--- src/rtl/iic_slave.sv ---
// I2C slave responder: oversampled SCL/SDA with START/STOP detection, 7-bit
// address match, write bytes out on an AXI-stream master, read bytes from an AXI-stream slave.
module iic_slave #(
  parameter logic [6:0] SLAVE_ADDR = 7'h50
) (
  input  logic       clk,
  input  logic       reset,
  input  logic       scl,
  input  logic       sda_i,
  output logic       sda_oe,
  output logic [7:0] m_axis_tdata,
  output logic       m_axis_tvalid,
  output logic       m_axis_tuser,
  input  logic [7:0] s_axis_tdata,
  input  logic       s_axis_tvalid,
  output logic       s_axis_tready,
  output logic       busy,
  output logic       stop_det
);

  typedef enum logic [2:0] {
    S_IDLE, S_ADDR, S_ADDR_ACK, S_WR_DATA, S_WR_ACK, S_RD_DATA, S_RD_ACK, S_WAIT
  } state_t;

  state_t      state_q, state_d;
  logic        scl_meta_q, scl_sync_q, scl_hist_q;
  logic        sda_meta_q, sda_sync_q, sda_hist_q;
  logic [3:0]  cnt_q, cnt_d;
  logic [7:0]  shift_q, shift_d;
  logic [7:0]  tx_q, tx_d;
  logic        rw_q, rw_d;
  logic        ack_q, ack_d;
  logic        first_q, first_d;
  logic        sda_oe_q, sda_oe_d;
  logic        busy_q, busy_d;
  logic [7:0]  tdata_q, tdata_d;
  logic        tvalid_q, tvalid_d;
  logic        tuser_q, tuser_d;
  logic        tready_q, tready_d;
  logic        stop_q, stop_d;

  logic        scl_rise, scl_fall, scl_high, start_c, stop_c;
  logic [7:0]  load_byte;

  assign scl_rise  = scl_sync_q & ~scl_hist_q;
  assign scl_fall  = ~scl_sync_q & scl_hist_q;
  // SCL must be stably high for START/STOP, so an SDA edge racing an SCL edge is not misread.
  assign scl_high  = scl_sync_q & scl_hist_q;
  assign start_c   = scl_high & ~sda_sync_q & sda_hist_q;
  assign stop_c    = scl_high & sda_sync_q & ~sda_hist_q;
  assign load_byte = s_axis_tvalid ? s_axis_tdata : 8'hFF;

  always_comb begin
    state_d  = state_q;
    cnt_d    = cnt_q;
    shift_d  = shift_q;
    tx_d     = tx_q;
    rw_d     = rw_q;
    ack_d    = ack_q;
    first_d  = first_q;
    sda_oe_d = sda_oe_q;
    busy_d   = busy_q;
    tdata_d  = tdata_q;
    tuser_d  = tuser_q;
    tvalid_d = 1'b0;
    tready_d = 1'b0;
    stop_d   = 1'b0;

    if (stop_c) begin
      state_d  = S_IDLE;
      sda_oe_d = 1'b0;
      busy_d   = 1'b0;
      stop_d   = 1'b1;
    end else if (start_c) begin
      state_d  = S_ADDR;
      cnt_d    = 4'd0;
      sda_oe_d = 1'b0;
      busy_d   = 1'b0;
    end else begin
      case (state_q)
        S_ADDR: begin
          if (scl_rise && cnt_q != 4'd8) begin
            shift_d = {shift_q[6:0], sda_sync_q};
            cnt_d   = cnt_q + 4'd1;
          end else if (scl_fall && cnt_q == 4'd8) begin
            if (shift_q[7:1] == SLAVE_ADDR) begin
              sda_oe_d = 1'b1;
              busy_d   = 1'b1;
              rw_d     = shift_q[0];
              state_d  = S_ADDR_ACK;
            end else begin
              state_d  = S_WAIT;
            end
          end
        end
        S_ADDR_ACK: begin
          if (scl_fall) begin
            if (!rw_q) begin
              sda_oe_d = 1'b0;
              first_d  = 1'b1;
              cnt_d    = 4'd0;
              state_d  = S_WR_DATA;
            end else begin
              tx_d     = {load_byte[6:0], 1'b0};
              sda_oe_d = ~load_byte[7];
              tready_d = s_axis_tvalid;
              cnt_d    = 4'd1;
              state_d  = S_RD_DATA;
            end
          end
        end
        S_WR_DATA: begin
          if (scl_rise && cnt_q != 4'd8) begin
            shift_d = {shift_q[6:0], sda_sync_q};
            cnt_d   = cnt_q + 4'd1;
            if (cnt_q == 4'd7) begin
              tvalid_d = 1'b1;
              tdata_d  = {shift_q[6:0], sda_sync_q};
              tuser_d  = first_q;
              first_d  = 1'b0;
            end
          end else if (scl_fall && cnt_q == 4'd8) begin
            sda_oe_d = 1'b1;
            state_d  = S_WR_ACK;
          end
        end
        S_WR_ACK: begin
          if (scl_fall) begin
            sda_oe_d = 1'b0;
            cnt_d    = 4'd0;
            state_d  = S_WR_DATA;
          end
        end
        S_RD_DATA: begin
          if (scl_fall) begin
            if (cnt_q == 4'd8) begin
              sda_oe_d = 1'b0;
              state_d  = S_RD_ACK;
            end else begin
              sda_oe_d = ~tx_q[7];
              tx_d     = {tx_q[6:0], 1'b0};
              cnt_d    = cnt_q + 4'd1;
            end
          end
        end
        S_RD_ACK: begin
          // Falls alternate with rises, so the fall seen here follows the ACK-bit sample.
          if (scl_rise) begin
            ack_d = sda_sync_q;
          end else if (scl_fall) begin
            if (!ack_q) begin
              tx_d     = {load_byte[6:0], 1'b0};
              sda_oe_d = ~load_byte[7];
              tready_d = s_axis_tvalid;
              cnt_d    = 4'd1;
              state_d  = S_RD_DATA;
            end else begin
              sda_oe_d = 1'b0;
              state_d  = S_WAIT;
            end
          end
        end
        default: ;
      endcase
    end
  end

  always_ff @(posedge clk or posedge reset) begin
    if (reset) begin
      state_q    <= S_IDLE;
      scl_meta_q <= 1'b1;
      scl_sync_q <= 1'b1;
      scl_hist_q <= 1'b1;
      sda_meta_q <= 1'b1;
      sda_sync_q <= 1'b1;
      sda_hist_q <= 1'b1;
      cnt_q      <= 4'd0;
      shift_q    <= 8'h00;
      tx_q       <= 8'h00;
      rw_q       <= 1'b0;
      ack_q      <= 1'b1;
      first_q    <= 1'b0;
      sda_oe_q   <= 1'b0;
      busy_q     <= 1'b0;
      tdata_q    <= 8'h00;
      tvalid_q   <= 1'b0;
      tuser_q    <= 1'b0;
      tready_q   <= 1'b0;
      stop_q     <= 1'b0;
    end else begin
      state_q    <= state_d;
      scl_meta_q <= scl;
      scl_sync_q <= scl_meta_q;
      scl_hist_q <= scl_sync_q;
      sda_meta_q <= sda_i;
      sda_sync_q <= sda_meta_q;
      sda_hist_q <= sda_sync_q;
      cnt_q      <= cnt_d;
      shift_q    <= shift_d;
      tx_q       <= tx_d;
      rw_q       <= rw_d;
      ack_q      <= ack_d;
      first_q    <= first_d;
      sda_oe_q   <= sda_oe_d;
      busy_q     <= busy_d;
      tdata_q    <= tdata_d;
      tvalid_q   <= tvalid_d;
      tuser_q    <= tuser_d;
      tready_q   <= tready_d;
      stop_q     <= stop_d;
    end
  end

  assign sda_oe        = sda_oe_q;
  assign busy          = busy_q;
  assign m_axis_tdata  = tdata_q;
  assign m_axis_tvalid = tvalid_q;
  assign m_axis_tuser  = tuser_q;
  assign s_axis_tready = tready_q;
  assign stop_det      = stop_q;

endmodule
--- config.mk ---
export PLATFORM = ihp-sg13g2
export DESIGN_NAME = iic_slave
export DESIGN_NICKNAME = d
export VERILOG_FILES = /design/src/rtl/iic_slave.sv
export SDC_FILE = /design/constraint.sdc
export NUM_CORES = 1
export LEC_CHECK = 0
export ABC_AREA = 1
export BUFFER_PORTS_ARGS = -buffer_cell sg13g2_buf_1
export CORE_MARGIN = 22
export CORE_UTILIZATION = 26
export CTS_CLUSTER_DIAMETER = 40
export DETAILED_ROUTE_END_ITERATION = 12
export HOLD_SLACK_MARGIN = 0.12
export PLACE_DENSITY_LB_ADDON = 0.25
export SLEW_MARGIN = 20
export SYNTH_ARGS = -nofsm -noshare
export SYNTH_HDL_FRONTEND = slang
export SYNTH_SLANG_ARGS = --single-unit
--- constraint.sdc ---
create_clock -name clk -period 1.2 [get_ports clk]
set_clock_uncertainty 0.05 [all_clocks]
set_input_delay 0.24 -clock clk [delete_from_list [all_inputs] [get_ports clk]]
set_output_delay 0.24 -clock clk [all_outputs]
set_load 0.01 [all_outputs]
==> results.sh <==
export IMPL_setup_viol=0
export IMPL_p_per_area_nw_per_um2=958
export IMPL_area_growth_pct=15.8
export IMPL_syn_area_um2=4060
export IMPL_antenna_found_initial=0
export IMPL_die_y_um=169
export IMPL_cellLeakagePower_nw=659
export IMPL_cts_inserted_buffers=9
export IMPL_max_slew_margin=0.927
export IMPL_drc_errors=0
export IMPL_gp_congestion=0.492
export IMPL_dp_hpwl_mm=5.68
export IMPL_synth_nets=285
export IMPL_yosysUniqueCellTypes=25
export IMPL_synth_area_per_cell_um2=14.9
export IMPL_criticalPathCategory="reg2reg"
export IMPL_grt_max_degree=9
export IMPL_drive_gt1_frac=0.157
export IMPL_cts_max_level=3
export IMPL_clk_pin_slew_ns=0.04
export IMPL_yosys_area_top_type="dfrbpq_1"
export IMPL_fp_row_count=32
export IMPL_critPathMaxFanout=5
export IMPL_globalRouteOverflowTotal=0
export IMPL_ys_seq_elements=45
export IMPL_die_w_um=169
export IMPL_initialDrtViolationCount=85
export IMPL_core_um2=15100
export IMPL_r2r_end="m_axis_tdata[6]"
export IMPL_cts_sinks=45
export IMPL_io_pins=27
export IMPL_grt_usage=0.0356
export IMPL_fin_crit_sh=0.903
export IMPL_min_path_cells=0
export IMPL_peakVddDrop_mv=23.0
export IMPL_numPortBuffers=26
export IMPL_maxCapViolations=0
export IMPL_hold_path_class="reg2reg"
export IMPL_drv_fanout=0
export IMPL_setup_slack_ns=0.117
export IMPL_totalWireLength_mm=7.17
export IMPL_fin_nets=350
export IMPL_hold_viol_final=0
export IMPL_timing_final_max_slew_violations=0
export IMPL_synth_top_cell_area_share=0.543
export IMPL_crit_arrival_ns=1.15
export IMPL_dr_pass1_iters=4
export IMPL_tightest_slew_ns=0.183
export IMPL_worstSetupEndpointType="register"
export IMPL_synth_area_leaders="dfrbpq_1 54%, nand2_1 12%, o21ai_1 7.6%"
export IMPL_synth_cells=272
export IMPL_cp_required_ns=1.27
export IMPL_r2r_slack_ns=0.12
export IMPL_routedWlPerCell_um=21.2
export IMPL_grt_pass1_vias=1966
export IMPL_ys_seq_area_frac=0.543
export IMPL_clk_path_buf_depth=2
export IMPL_initial_utilization=0.269
export IMPL_viasPerCell=5.55
export IMPL_fmax_ghz=0.923
export IMPL_reg2reg_depth=10
export IMPL_vias=1877
export IMPL_final_util=0.312
export IMPL_final_common_cell="nand2_1"
export IMPL_status="finished clean"
export IMPL_pre_cts_ws_ns=0.0223
export IMPL_period_minus_slack_ns=1.08
export IMPL_grt_pass1_wl_mm=11.4
export IMPL_postRouteAntennaNets=0
export IMPL_clk_latency_ns=0.24
export IMPL_antenna_cells=0
export IMPL_holdPathEnd="sda_sync_q"
export IMPL_start_kind="register"
export IMPL_cts_root_buf="buf_4"
export IMPL_r2r_start="cnt_q[0]"
export IMPL_die_area_um2=28600
export IMPL_n_tap_cell=0
export IMPL_mostFrequentLayoutCells="62 x nand2_1, 50 x buf_1, 40 x dfrbpq_1, 37 x inv_1, 34 x o21ai_1"
export IMPL_synth_top_flop_cell="dfrbpq_1"
export IMPL_yosys_warnings=1
export IMPL_cts_tree="built"
export IMPL_min_from="sda_meta_q"
per-stage QoR:
| stage | hold slack, ns | total power [mW] | area, um^2 | TNS (ns) | std cells |
|---|---|---|---|---|---|
| after floorplan | 0.134 | 3.50 | 4060 | 0 | 272 |
| after global placement | 0.135 | 3.85 | 4420 | 0 | 316 |
| after detailed placement | 0.134 | 3.85 | 4420 | 0 | 316 |
| after CTS | 0.147 | 4.48 | 4600 | 0 | 330 |
| after global routing | 0.151 | 4.79 | 4700 | -0.0000574 | 338 |
| final | 0.146 | 4.51 | 4700 | 0 | 338 |
report_power, final:
part           internal (mW)  switching, mW
registers               2.51          0.175
clock network          0.283          0.337
logic                  0.507          0.694
cell type report:
type / count / area (um^2)
Timing Repair Buffer: 61 / 546
Clock buffer: 9 / 131
Multi-Input combinational cell: 181 / 1570
Sequential cell: 45 / 2210
Clock inverter: 3 / 16.3
Fill cell: 1054 / 10400
Inverter: 39 / 225
worst max-delay path by stage:
stage	startpoint	to	slack (ns)	cells after the start
after floorplan	state_q[1]	tx_q[2]	0.20	8
after CTS	cnt_q[0]	m_axis_tdata[3]	0.03	8
after global placement	cnt_q[0]	m_axis_tdata[6]	0.05	8
after global routing	cnt_q[0]	m_axis_tdata[6]	-0.00006	10
after detailed placement	cnt_q[0]	m_axis_tdata[3]	0.02	8
final	cnt_q[0]	m_axis_tdata[6]	0.12	10
sequential cells by signal (all words and copies together), names as in the netlist, 3 cells and up:
register / flops
shift_q: 8
tx_q: 7
cnt_q: 4
m_axis_tdata: 8
state_q: 3
cell usage after synthesis, types with 2 or more instances:
library cell  instances
buf_1                 2
inv_1                35
nand3_1               9
nand2b_2              2
buf_2                 3
nand2_2               8
nor2_2                9
nor3_1                5
a21oi_1              19
o21ai_1              34
nor2_1               19
nand2_1              65
dfrbpq_1             45
nand2b_1              4
inv_2                 3
logic make-up (layout without fill, tap and decap cells):
family	after synthesis	after routing	synth area share
buf+inv	46	112	0.0746
xor+xnor	1	1	0.00357
simple gates	126	126	0.257
flops	45	45	0.543
compound gates	54	54	0.122
critical path, cell delays in order, from the launching register on:
cell      delay, ns
dfrbpq_2       0.21
nand2_2        0.07
inv_1          0.06
nand2_2        0.06
nor2_2         0.09
nand3_1        0.12
buf_4          0.12
buf_1          0.06
buf_1          0.06
nand2_1        0.03
o21ai_1        0.04
per-layer routing:
layer   track usage  vias up  routed length, um
Metal5            0        -                  0
Metal4            0        0                133
Metal1            -     1024                  -
Metal3       0.0593       18               3260
Metal2       0.0863      835               3770
repair_timing:
| action | 4_1_cts | 5_1_grt |
|---|---|---|
| setup endpoints to repair | 0 | 21 |
| setup buffers | 0 | 8 |
| hold endpoints to repair | 2 | 0 |
| gates resized for setup | 0 | 11 |
| hold buffers | 2 | 0 |
Note: power is estimated with default switching activity, not from simulation.
